## src/rtl/interrupt_arbiter_pkg.sv

```systemverilog
`default_nettype none
// ============================================================================
// Module      : interrupt_arbiter_pkg
// Description : Privileged-architecture types and constants shared by the
//               interrupt arbiter. These are the mip bit indices, the
//               software-writable mip mask, the arbiter state encoding and a
//               fixed-priority pick helper.
// Revision    : 1.0 - initial release
// ============================================================================
package interrupt_arbiter_pkg;

    localparam int unsigned c_MXLEN = 64;

    typedef enum logic [1:0] {
        PRIV_LVL_U = 2'b00,
        PRIV_LVL_S = 2'b01,
        PRIV_LVL_M = 2'b11
    } privilege_level_t;

    typedef enum logic [3:0] {
        IRQ_S_SOFT  = 4'd1,
        IRQ_M_SOFT  = 4'd3,
        IRQ_S_TIMER = 4'd5,
        IRQ_M_TIMER = 4'd7,
        IRQ_S_EXT   = 4'd9,
        IRQ_M_EXT   = 4'd11,
        IRQ_LCOF    = 4'd13
    } asynchronous_exception_code_t;

    typedef struct packed {
        logic                 interrupt;
        logic [c_MXLEN-2:0]   code;
    } mcause_t;

    typedef logic [c_MXLEN-1:0] mip_t;

    // Interrupt bit positions inside mip / mie / mideleg
    localparam int unsigned c_IRQ_SSI   = 1;
    localparam int unsigned c_IRQ_MSI   = 3;
    localparam int unsigned c_IRQ_STI   = 5;
    localparam int unsigned c_IRQ_MTI   = 7;
    localparam int unsigned c_IRQ_SEI   = 9;
    localparam int unsigned c_IRQ_MEI   = 11;
    localparam int unsigned c_IRQ_LCOFI = 13;

    // Number of low mip bits that carry any implemented interrupt
    localparam int unsigned c_IRQ_W = 14;

    // Bits a CSR write can influence: SSIP, STIP, software SEIP, LCOFIP clear
    localparam mip_t c_MIP_SW_WRITABLE_MASK = mip_t'(64'h0000_0000_0000_2222);

    // M-level interrupts can never be delegated; these mideleg bits read as 0
    localparam logic [c_IRQ_W-1:0] c_MIDELEG_FORCED_ZERO = 14'h0888;

    typedef enum logic [1:0] {
        ARB_IDLE    = 2'd0,
        ARB_REQ     = 2'd1,
        ARB_HOLDOFF = 2'd2
    } arb_state_t;

    // Input is the eligible vector already ordered from highest priority
    // (bit 6: MEI) to lowest (bit 0: LCOFI).
    function automatic asynchronous_exception_code_t pick_irq(input logic [6:0] ord);
        asynchronous_exception_code_t code;
        code = IRQ_LCOF;
        if (ord[6])      code = IRQ_M_EXT;
        else if (ord[5]) code = IRQ_M_SOFT;
        else if (ord[4]) code = IRQ_M_TIMER;
        else if (ord[3]) code = IRQ_S_EXT;
        else if (ord[2]) code = IRQ_S_SOFT;
        else if (ord[1]) code = IRQ_S_TIMER;
        else if (ord[0]) code = IRQ_LCOF;
        return code;
    endfunction

endpackage
`default_nettype wire

```

## src/rtl/interrupt_arbiter_irq_synchronizer.sv

```systemverilog
`default_nettype none
// ============================================================================
// Module      : irq_synchronizer
// Description : Single-bit flop-chain synchronizer of configurable depth,
//               asynchronously reset to 0.
// Revision    : 1.0 - initial release
// ============================================================================
module irq_synchronizer #(
    parameter int unsigned STAGES = 2
) (
    input  logic clk,
    input  logic rst_n,
    input  logic i_d,
    output logic o_q
);

    logic [STAGES-1:0] r_sync;

    generate
        if (STAGES == 1) begin : g_single
            // One-flop capture of the asynchronous line
            always_ff @(posedge clk or negedge rst_n) begin
                if (!rst_n) r_sync <= '0;
                else        r_sync <= i_d;
            end
        end else begin : g_chain
            // Shift the line through the metastability chain
            always_ff @(posedge clk or negedge rst_n) begin
                if (!rst_n) r_sync <= '0;
                else        r_sync <= {r_sync[STAGES-2:0], i_d};
            end
        end
    endgenerate

    assign o_q = r_sync[STAGES-1];

endmodule
`default_nettype wire

```

## src/rtl/interrupt_arbiter.sv

```systemverilog
`default_nettype none
// ============================================================================
// Module      : interrupt_arbiter
// Description : Maintains mip, masks pending interrupts by mie / mideleg /
//               global enables / privilege, picks the highest-priority one
//               and offers it to the exception handler over valid/ready,
//               followed by a fixed hold-off after every accepted trap.
//               Optional macro INTERRUPT_ARBITER_SYNC_EN inserts a
//               SYNC_STAGES-deep synchronizer on each platform line.
// Revision    : 1.0 - initial release
// ============================================================================
module interrupt_arbiter
    import interrupt_arbiter_pkg::*;
#(
    parameter int unsigned MXLEN          = c_MXLEN,
    parameter int unsigned SYNC_STAGES    = 2,
    parameter int unsigned HOLDOFF_CYCLES = 2
) (
    input  logic             clk_i,
    input  logic             rstn_i,
    input  logic             irq_meip_i,
    input  logic             irq_mtip_i,
    input  logic             irq_msip_i,
    input  logic             irq_seip_i,
    input  logic             irq_lcofip_i,
    input  logic             mip_we_i,
    input  logic [MXLEN-1:0] mip_wdata_i,
    input  logic [MXLEN-1:0] mie_i,
    input  logic [MXLEN-1:0] mideleg_i,
    input  logic             mstatus_mie_i,
    input  logic             mstatus_sie_i,
    input  logic [1:0]       priv_lvl_i,
    output logic             irq_valid_o,
    input  logic             irq_ready_i,
    output logic [MXLEN-1:0] irq_cause_o,
    output logic [1:0]       irq_target_priv_o,
    output logic [MXLEN-1:0] mip_o
);

    // Platform lines packed as {seip, msip, mtip, meip}
    logic [3:0] w_line_raw;
    logic [3:0] w_line;
    assign w_line_raw = {irq_seip_i, irq_msip_i, irq_mtip_i, irq_meip_i};

`ifdef INTERRUPT_ARBITER_SYNC_EN
    generate
        for (genvar gi = 0; gi < 4; gi++) begin : g_sync
            irq_synchronizer #(.STAGES(SYNC_STAGES)) u_sync (
                .clk   (clk_i),
                .rst_n (rstn_i),
                .i_d   (w_line_raw[gi]),
                .o_q   (w_line[gi])
            );
        end
    endgenerate
`else
    localparam int unsigned c_unused_sync_stages = SYNC_STAGES;
    assign w_line = w_line_raw;
`endif

    logic [3:0]         r_line;
    logic               r_ssip;
    logic               r_stip;
    logic               r_sw_seip;
    logic               r_lcofip;
    logic [MXLEN-1:0]   w_wdata_sw;
    logic [c_IRQ_W-1:0] w_mip;

    assign w_wdata_sw = mip_wdata_i & c_MIP_SW_WRITABLE_MASK;

    // mip storage: line mirrors plus the software-writable bits; an LCOF
    // pulse beats a simultaneous clearing write
    always_ff @(posedge clk_i or negedge rstn_i) begin
        if (!rstn_i) begin
            r_line    <= '0;
            r_ssip    <= 1'b0;
            r_stip    <= 1'b0;
            r_sw_seip <= 1'b0;
            r_lcofip  <= 1'b0;
        end else begin
            r_line <= w_line;
            if (mip_we_i) begin
                r_ssip    <= w_wdata_sw[c_IRQ_SSI];
                r_stip    <= w_wdata_sw[c_IRQ_STI];
                r_sw_seip <= w_wdata_sw[c_IRQ_SEI];
            end
            if (irq_lcofip_i)
                r_lcofip <= 1'b1;
            else if (mip_we_i && !w_wdata_sw[c_IRQ_LCOFI])
                r_lcofip <= 1'b0;
        end
    end

    // Bit 13 LCOF, 11 MEI, 9 SEI, 7 MTI, 5 STI, 3 MSI, 1 SSI; the rest read 0
    assign w_mip = {r_lcofip, 1'b0, r_line[0], 1'b0, r_sw_seip | r_line[3], 1'b0,
                    r_line[1], 1'b0, r_stip, 1'b0, r_line[2], 1'b0, r_ssip, 1'b0};
    assign mip_o = MXLEN'(w_mip);

    logic               w_m_on;
    logic               w_s_on;
    logic [c_IRQ_W-1:0] w_deleg;
    logic [c_IRQ_W-1:0] w_pend_en;
    logic [c_IRQ_W-1:0] w_m_elig;
    logic [c_IRQ_W-1:0] w_s_elig;
    logic [15:0]        w_elig_any;

    // M-level traps are taken below M, or in M with MIE set; delegated ones
    // only in U, or in S with SIE set
    assign w_m_on     = (priv_lvl_i != PRIV_LVL_M) || mstatus_mie_i;
    assign w_s_on     = (priv_lvl_i == PRIV_LVL_U) ||
                        ((priv_lvl_i == PRIV_LVL_S) && mstatus_sie_i);
    assign w_deleg    = mideleg_i[c_IRQ_W-1:0] & ~c_MIDELEG_FORCED_ZERO;
    assign w_pend_en  = w_mip & mie_i[c_IRQ_W-1:0];
    assign w_m_elig   = w_pend_en & ~w_deleg & {c_IRQ_W{w_m_on}};
    assign w_s_elig   = w_pend_en &  w_deleg & {c_IRQ_W{w_s_on}};
    assign w_elig_any = {2'b00, w_m_elig | w_s_elig};

    logic [6:0]                   w_m_ord;
    logic [6:0]                   w_s_ord;
    logic                         w_win_found;
    asynchronous_exception_code_t w_win_code;
    privilege_level_t             w_win_target;

    assign w_m_ord = {w_m_elig[c_IRQ_MEI], w_m_elig[c_IRQ_MSI], w_m_elig[c_IRQ_MTI],
                      w_m_elig[c_IRQ_SEI], w_m_elig[c_IRQ_SSI], w_m_elig[c_IRQ_STI],
                      w_m_elig[c_IRQ_LCOFI]};
    assign w_s_ord = {w_s_elig[c_IRQ_MEI], w_s_elig[c_IRQ_MSI], w_s_elig[c_IRQ_MTI],
                      w_s_elig[c_IRQ_SEI], w_s_elig[c_IRQ_SSI], w_s_elig[c_IRQ_STI],
                      w_s_elig[c_IRQ_LCOFI]};
    assign w_win_found  = (|w_m_ord) || (|w_s_ord);
    assign w_win_code   = (|w_m_ord) ? pick_irq(w_m_ord) : pick_irq(w_s_ord);
    assign w_win_target = (|w_m_ord) ? PRIV_LVL_M : PRIV_LVL_S;

    arb_state_t       r_state, w_state_next;
    logic             r_valid, w_valid_next;
    logic [3:0]       r_cnt, w_cnt_next;
    logic [3:0]       r_code, w_code_next;
    privilege_level_t r_target, w_target_next;
    logic             r_intr, w_intr_next;
    logic             w_issue;

    // Arbiter state and request registers
    always_ff @(posedge clk_i or negedge rstn_i) begin
        if (!rstn_i) begin
            r_state  <= ARB_IDLE;
            r_valid  <= 1'b0;
            r_cnt    <= '0;
            r_code   <= '0;
            r_target <= PRIV_LVL_M;
            r_intr   <= 1'b0;
        end else begin
            r_state  <= w_state_next;
            r_valid  <= w_valid_next;
            r_cnt    <= w_cnt_next;
            r_code   <= w_code_next;
            r_target <= w_target_next;
            r_intr   <= w_intr_next;
        end
    end

    // Next-state logic; the last hold-off cycle also evaluates like IDLE so a
    // new request appears exactly HOLDOFF_CYCLES cycles after valid drops
    always_comb begin
        w_state_next  = r_state;
        w_valid_next  = r_valid;
        w_cnt_next    = r_cnt;
        w_code_next   = r_code;
        w_target_next = r_target;
        w_intr_next   = r_intr;
        w_issue       = 1'b0;
        case (r_state)
            ARB_IDLE: w_issue = w_win_found;
            ARB_REQ: begin
                if (irq_ready_i && r_valid) begin
                    w_state_next = ARB_HOLDOFF;
                    w_valid_next = 1'b0;
                    w_cnt_next   = 4'(HOLDOFF_CYCLES);
                end else if (!w_elig_any[r_code]) begin
                    w_state_next = ARB_IDLE;
                    w_valid_next = 1'b0;
                end
            end
            ARB_HOLDOFF: begin
                if (r_cnt > 4'd1) begin
                    w_cnt_next = r_cnt - 4'd1;
                end else begin
                    w_cnt_next   = '0;
                    w_state_next = ARB_IDLE;
                    w_issue      = w_win_found;
                end
            end
            default: begin
                w_state_next = ARB_IDLE;
                w_valid_next = 1'b0;
            end
        endcase
        if (w_issue) begin
            w_state_next  = ARB_REQ;
            w_valid_next  = 1'b1;
            w_code_next   = w_win_code;
            w_target_next = w_win_target;
            w_intr_next   = 1'b1;
        end
    end

    mcause_t w_cause;
    assign w_cause.interrupt = r_intr;
    assign w_cause.code      = (c_MXLEN-1)'(r_code);

    assign irq_valid_o       = r_valid;
    assign irq_cause_o       = w_cause;
    assign irq_target_priv_o = r_target;

    logic w_unused_bits;
    assign w_unused_bits = ^{w_wdata_sw, mie_i[MXLEN-1:c_IRQ_W], mideleg_i[MXLEN-1:c_IRQ_W]};

endmodule
`default_nettype wire

```

## config.mk

```make
export PLATFORM = ihp-sg13g2
export DESIGN_NAME = interrupt_arbiter
export DESIGN_NICKNAME = d
export VERILOG_FILES = /design/src/rtl/interrupt_arbiter_pkg.sv /design/src/rtl/interrupt_arbiter_irq_synchronizer.sv /design/src/rtl/interrupt_arbiter.sv
export SDC_FILE = /design/constraint.sdc
export NUM_CORES = 1
export LEC_CHECK = 0
export BUFFER_PORTS_ARGS = -buffer_cell sg13g2_buf_2
export CORE_UTILIZATION = 27
export DETAILED_ROUTE_END_ITERATION = 8
export HOLD_SLACK_MARGIN = 0.08
export PLACE_DENSITY = 0.8
export SYNTH_ARGS = -nofsm -noshare
export SYNTH_HDL_FRONTEND = slang
export SYNTH_SLANG_ARGS = --single-unit
```

## constraint.sdc

```tcl
create_clock -name clk_i -period 1.1 [get_ports clk_i]
set_input_delay 0 -clock clk_i [delete_from_list [all_inputs] [get_ports clk_i]]
set_output_delay 0 -clock clk_i [all_outputs]
set_load 0.005 [all_outputs]
```

* Yosys cells after proc, flatten, opt, wreduce, memory -nomap -nowiden *
Cells that the tools add are included.

operators by class
  muxes and demuxes = 32
  equality and inequality tests = 9
  add/sub/neg operators = 1
  reductions and logical operators = 17
  divide/modulo/power cells = 0
  magnitude comparators = 2
  bitwise operators = 8
  shifts and indexed selects = 0
  multiply operators = 0

operators with widths
  kind                                                number
  AND 14 bit                                          5
  two-way mux 4 bit                                   15
  inverter 14 bit                                     1
  bitwise OR 14 bit                                   1
  OR reduction 7 bit                                  2
  two-way mux 2 bit                                   5
  one-hot mux 4 bit (2 select lines)                  1
  two-way mux 1 bit                                   7
  inequality test 2 bit, second input constant        3
  one-hot mux 2 bit (3 select lines)                  1
  < comparator 4 x 5 -> 1 bit, second input constant  1
  binary-select mux 1 bit (select 4 bit)              1
  == test 2 x 1 -> 1 bit, second input constant       2
  > comparator 4 x 1 -> 1 bit, second input constant  1
  logical NOT 2 bit                                   2
  inequality test 4 bit, second input constant        1
  one-hot mux 1 bit (2 select lines)                  2
  AND reduction 2 bit                                 2
  nonzero test 2 bit                                  2
  subtractor 4 x 1 -> 4 bit, second input constant    1
  logical AND 1 bit                                   3
  logical OR 1 bit                                    3
  inequality test 3 bit, second input constant        1
  AND reduction 3 bit                                 1
  5 further kinds                                     5

word-level totals
  bits in registers = 22
  memory bits (read-only) = 0
  memories = 0
  word-level logic and storage cells = 80
  bits in latches = 0
  bits in writable memories = 0

* Logic depth before layout (Yosys ltp) *
  depth after elaboration = 11
  mapped depth = 6

* Least setup slack after synthesis *
No wires, ideal clock.

  path kind = reg2reg
  from = register r_ssip
  to = register r_code[2]
  path slack = 70 ps
  required time = 962 ps
  path buffers = 0
  arrival time = 892 ps
  stages on the path, launching flop included = 6
  cell sequence = dfrbpq_1 > nand3_1 > and3_1 > a221oi_1 > nor3_2 > a221oi_1

between the ends
  cells in the longest elaborated chain, start to end = 9
  elaborated cells on any way between the ends = 21

RTL lines
  item                                                RTL line                                            text
  start: declaration                                  interrupt_arbiter.sv:62                             logic r_ssip;
  start signal: assignment                            interrupt_arbiter.sv:83                             r_ssip <= w_wdata_sw[c_IRQ_SSI];
  AND 14 bit *                                        interrupt_arbiter.sv:113                            assign w_pend_en = w_mip & mie_i[c_IRQ_W-1:0];
  AND 14 bit, on equally long branches (2 in series)  interrupt_arbiter.sv:115, interrupt_arbiter.sv:114
  two-way mux 4 bit                                   interrupt_arbiter_pkg.sv:70                         else if (ord[2]) code = IRQ_S_SOFT;
  two-way mux 4 bit                                   interrupt_arbiter_pkg.sv:69                         else if (ord[3]) code = IRQ_S_EXT;
  two-way mux 4 bit                                   interrupt_arbiter_pkg.sv:68                         else if (ord[4]) code = IRQ_M_TIMER;
  two-way mux 4 bit                                   interrupt_arbiter_pkg.sv:67                         else if (ord[5]) code = IRQ_M_SOFT;
  two-way mux 4 bit                                   interrupt_arbiter_pkg.sv:66                         if (ord[6]) code = IRQ_M_EXT;
  two-way mux 4 bit                                   interrupt_arbiter.sv:131                            assign w_win_code = (|w_m_ord) ? pick_irq(w_m_ord) : pick_irq(w_s_ord);
  end signal: assignment                              interrupt_arbiter.sv:155                            r_code <= w_code_next;
  end: declaration                                    interrupt_arbiter.sv:137                            logic [3:0] r_code, w_code_next;

Every way passes the cells marked *; elsewhere a longest branch is shown, timed or not.
A chain may end at the register's enable or synchronous reset.

* Worst setup path after layout *
  from = register r_sw_seip
  to = register r_valid, in the netlist irq_valid_o

between the ends
  cells in the longest elaborated chain, start to end = 10
  elaborated cells on any way between the ends = 18

RTL lines
  item                                                                RTL line                  text
  start: declaration                                                  interrupt_arbiter.sv:64   logic r_sw_seip;
  start signal: assignment                                            interrupt_arbiter.sv:85   r_sw_seip <= w_wdata_sw[c_IRQ_SEI];
  bitwise OR 1 bit *                                                  interrupt_arbiter.sv:95   assign w_mip = {r_lcofip, 1'b0, r_line[0], 1'b0, r_sw_seip | r_line[3], 1'b0,
  AND 14 bit *                                                        interrupt_arbiter.sv:113
  parallel branches: the longest is 8 deep, another holds AND 14 bit  --
  end signal: assignment                                              interrupt_arbiter.sv:153  r_valid <= w_valid_next;
  end: declaration                                                    interrupt_arbiter.sv:135  logic r_valid, w_valid_next;

Mark *: on every way between the ends. The select of a mux whose other input is x is not followed.

==> results.md <==
Outcome:
- The run finished with clean final reports.

Drt:
- For this run, design rule violations remaining after detail routing come to 0.
- The sum of Metal4 wire segment lengths after detailed routing is 250 µm.
- In this run, the number of DRC markers left after iteration 0 of detailed routing was 91.
- The detailed router put a total of 4280 µm of wire on Metal2.
- The routed wire length is 7830 µm.
- The first detailed-routing pass took 4 iterations.
- The detailed-route wire length per cell is 23.7 µm.
- The number of vias per cell after detailed routing is 4.48.
- The total vias in the final route is 1480.
- The count of nets left with antenna violations once routing finished came out at 0.
- After detailed routing, the Metal3 layer carries 3280 µm of wire.

Cells and area:
- The number of filler instances in the final layout is 720.
- From synthesis to final layout, the design area changed by 25.8%.
- The flip-flop and latch area is 989 µm².
- The number of nets in the layout is 537.
- The number of standard cells in the layout, taps in and fillers out is 330.
- The multi-input combinational cell area is 1080 µm².
- In the final layout, the share of cells above drive strength 1 is 17.0%.
- With fillers left out, the area of the finished cells amounts to 3780 µm².
- At the end of the flow the core is filled with cells to 35.2%.
- 0 antenna diodes ended up in the layout.

Power:
- The relative contribution of combinational cells to total power is 33.8%.
- The total power divided by cell area is 662 nW/µm².
- The internal power of the cells totals 1810 µW.
- The clock network accounts for 12.9% of the total power.
- Summed over all cells, the static leakage comes to 0.447 µW.
- Sequential cells account for 53.3% of the total power.
- Net switching is 27.8% of the power.
- The worst-case IR drop observed on VDD is 0.0190 V.
- The total net switching power is 695 µW.

Timing:
- On the final layout, the worst hold slack is 0.0884 ns.
- The max-fanout violation count came to 0.
- Measured against its own limit, the worst slew margin works out to 89.8%.
- Setup repair after global routing could not meet its margin everywhere.
- The minimum period implied by the final worst setup slack is 1.07 ns.
- The final-report setup violation count is 0.
- Timing would allow up to 0.934 GHz.
- At the pin with the least slew margin, the transition time is 0.256 ns.
- The clock tree skew after final layout is 0.00376 ns.
- The final-report max-slew violation count is 0.
- Dividing the final minimum period by the clock period gives 97.3%.
- The final hold violation count came to 0.

Clocking:
- The total clock buffers created by CTS is 5.
- The library cell used as clock root buffer is buf_4.
- CTS saw 20 sinks.
- The clock latency reported for the late side of the worst-skew pair is 0.18 ns.
- The H-tree level count is 2.
- The number of buffers between clock root and the deepest sink is 2.
- The clock slew at the register clock pins of the worst setup and hold paths is 0.04 ns.
- The TritonCTS clock tree is built.

Placed design:
- The number of buffers inserted by port buffering is 41.
- At the end of routability-driven placement, the weighted congestion stood at 0.581.
- Detailed placement finished with a half-perimeter wire length of 6910 µm.
- After detailed placement, the design holds a cell count of 308.
- The placed instance area is 3450 µm².

Logic synthesis:
- The sequential-to-total area share from yosys stat is 32.6%.
- Among all cell types in the netlist, the one instantiated most often is buf_1.
- The number of warnings printed during yosys synthesis is 1.
- Of all cell types, the one taking the most synthesized area is dfrbpq_1.
- The instance count of the mapped netlist is 257.
- The mapped netlist covers 3000 µm².
- The average footprint of a synthesized cell is 11.7 µm².
- For this run, the leading register cell type out of synthesis is dfrbpq_1.
- The number of different library cells used by synthesis comes to 28.
- Summed over its instances, the top area cell type makes up 32.6% of the synthesized netlist area.
- In the post-synthesis netlist, the biggest area contributors are dfrbpq_1 33%, buf_1 30%, o21ai_1 3.6%, mux2_1 3.0%, nor2_1 2.7%.
- The commonest cells after synthesis are 126 x buf_1, 20 x dfrbpq_1, 12 x o21ai_1.
- The synthesized design contains 20 register bits.

Worst setup path:
- The endpoint identified for the worst register-to-register timing path is irq_valid_o.
- The startpoint identified for the worst register-to-register timing path is r_sw_seip.
- Walking the worst path, the cells encountered are buf_1 -> or2_1 -> and4_1 -> a221oi_1 -> buf_2 -> a21o_1 -> o21ai_1.
- The setup path with the least slack is of type reg -> reg.
- The worst setup path is launched from a flop.
- Of all nets on the critical path, the largest fanout is 2.
- The endpoint arrival time on the critical path is 1.12 ns.
- The endpoint type of the worst setup path is a flop.
- The kind of cell with the highest combined delay along the critical path is compound AO/OA/AOI/OAI gates.
- Together, buffers and inverters on the worst path number 2.
- The delay contributed by the slowest stage of the critical path is 0.18 ns.
- The worst reg2reg path depth is 7.
- Setup slack on the worst reg-to-reg path comes out at 0.03 ns.
- The cell depth of the worst setup path is 7.
- At the worst endpoint, the required time is 1.15 ns.
- The slowest stage of the critical path is the dfrbpq_1 cell.
- Tracing the worst setup path back leads to its startpoint at r_sw_seip.

Die:
- The die covers 19700 µm².
- After floorplanning, the core was divided into 27 placement rows.
- The number of top-level pins is 336.
- The core region is 10700 µm².
- The die is 140 µm wide.
- Across the placement rows, the number of tap cells is 0.
- The vertical die dimension is 140 µm.
- The initial utilization of the core area, before any placement, comes to 28.0%.

GRT:
- The initial antenna violation count is 0.
- The maximum number of pins on one net before global-route repair is 9.
- The leftover overflow at the end of global routing is 0.
- The overall global routing resource usage is 5.04%.
- The first global-routing pass estimated 11200 µm of wire.
- The number of global-route vias before repair came to 1588.

Worst hold path:
- The capture endpoint of the worst hold path is r_lcofip.
- The start point of the worst min-delay path is mip_wdata_i[13].
- Along the worst hold path, the cell count comes to 3.
- The worst min-delay path category is in -> reg.

Job:
- The number of maximum-capacitance violations is 0.
==> sequential cells by signal (all words and copies together) (netlist names) <==
| signal | flops |
|---|---|
| r_cnt | 4 |
| r_code | 4 |
| r_line | 4 |
| r_state | 2 |
| irq_target_priv_o | 1 |
| irq_valid_o | 1 |
| r_lcofip | 1 |
| r_ssip | 1 |
| r_stip | 1 |
| r_sw_seip | 1 |
==> cells by family after synthesis <==
family	after synthesis	synth area share, %
simple gates	71	22.6
other cells	2	0.483
mux	5	3.02
compound gates	27	9.78
flops	20	32.6
buf+inv	132	31.5
==> stage by stage <==
step	total power [µW]	setup WS (ns)	TNS [ns]
after floorplan	1870	0.0698	0
after global placement	2060	0.0292	0
after detailed placement	2090	0.0106	0
after CTS	2450	0.00365	0
after global routing	2680	-0.0522	-0.110
final	2500	0.0298	0
==> cell usage in the layout (no fill, tap or decap), drive strengths merged <==
master,netlist,routed
a221oi,5,5
nand3,7,7
or2,8,8
dlygate4sd3,0,12
dfrbpq,20,20
inv,6,6
nand4,1,1
and2,7,7
nor2b,4,4
nor2,11,11
nor4,3,3
a22oi,4,4
nand2,8,8
nand3b,5,5
nor3,4,4
or4,1,1
a21oi,2,2
mux2,5,5
and4,2,2
tiehi,1,1
buf,126,72
o21ai,12,12
tielo,1,116
or3,1,1
nand2b,5,5
a21o,4,4
and3,4,4
==> cell type report <==
| cell class | instances | share of cell area (%) |
|---|---|---|
| multi-input combinational | 103 | 28.6 |
| timing repair buffer | 79 | 20.1 |
| tie | 117 | 22.5 |
| clock buffer | 5 | 1.92 |
| sequential | 20 | 26.2 |
| inverter | 6 | 0.864 |
==> worst max-delay path by stage <==
stage / end / slack [ns]
6_report: irq_valid_o / 0.03
2_1_floorplan: r_code[2] / 0.07
5_1_grt: r_code[2] / -0.05
4_1_cts: irq_valid_o / 0.004
3_5_place_dp: r_code[2] / 0.01
3_3_place_gp: r_code[2] / 0.03
==> worst reg2reg max path, delay by kind of cell, from the launching register on <==
family / cells / stage delay (ns)
buffers and inverters: 2 / 0.19
flip-flops: 1 / 0.18
AO/OA/AOI/OAI: 3 / 0.30
AND/OR/NAND/NOR: 2 / 0.26
==> power groups by stage <==
stage | clock network (µW) | logic (µW) | registers, µW
after floorplan | 0 | 564 | 1310
after global placement | 0 | 728 | 1330
after detailed placement | 0 | 756 | 1340
after CTS | 328 | 793 | 1330
after global routing | 365 | 951 | 1360
final | 321 | 846 | 1330
==> what timing repair did <==
| item | in CTS | in global routing |
|---|---|---|
| hold buffers | 12 | 0 |
| cloned | 0 | 0 |
| gates resized for setup | 0 | 7 |
| endpoints found under the setup margin | 1 | 6 |
| setup buffers | 0 | 5 |
| hold endpoints to repair | 12 | 0 |
| pin swaps | 1 | 10 |
==> layer usage <==
metal,global-route usage [%],vias to the layer above,part of all wire [%]
Metal5,0,-,0.15
Metal4,0.307,2,3.2
Metal3,7.70,62,42
Metal2,12.8,645,55
Metal1,-,771,-
Power figures use the tool's default switching activity.
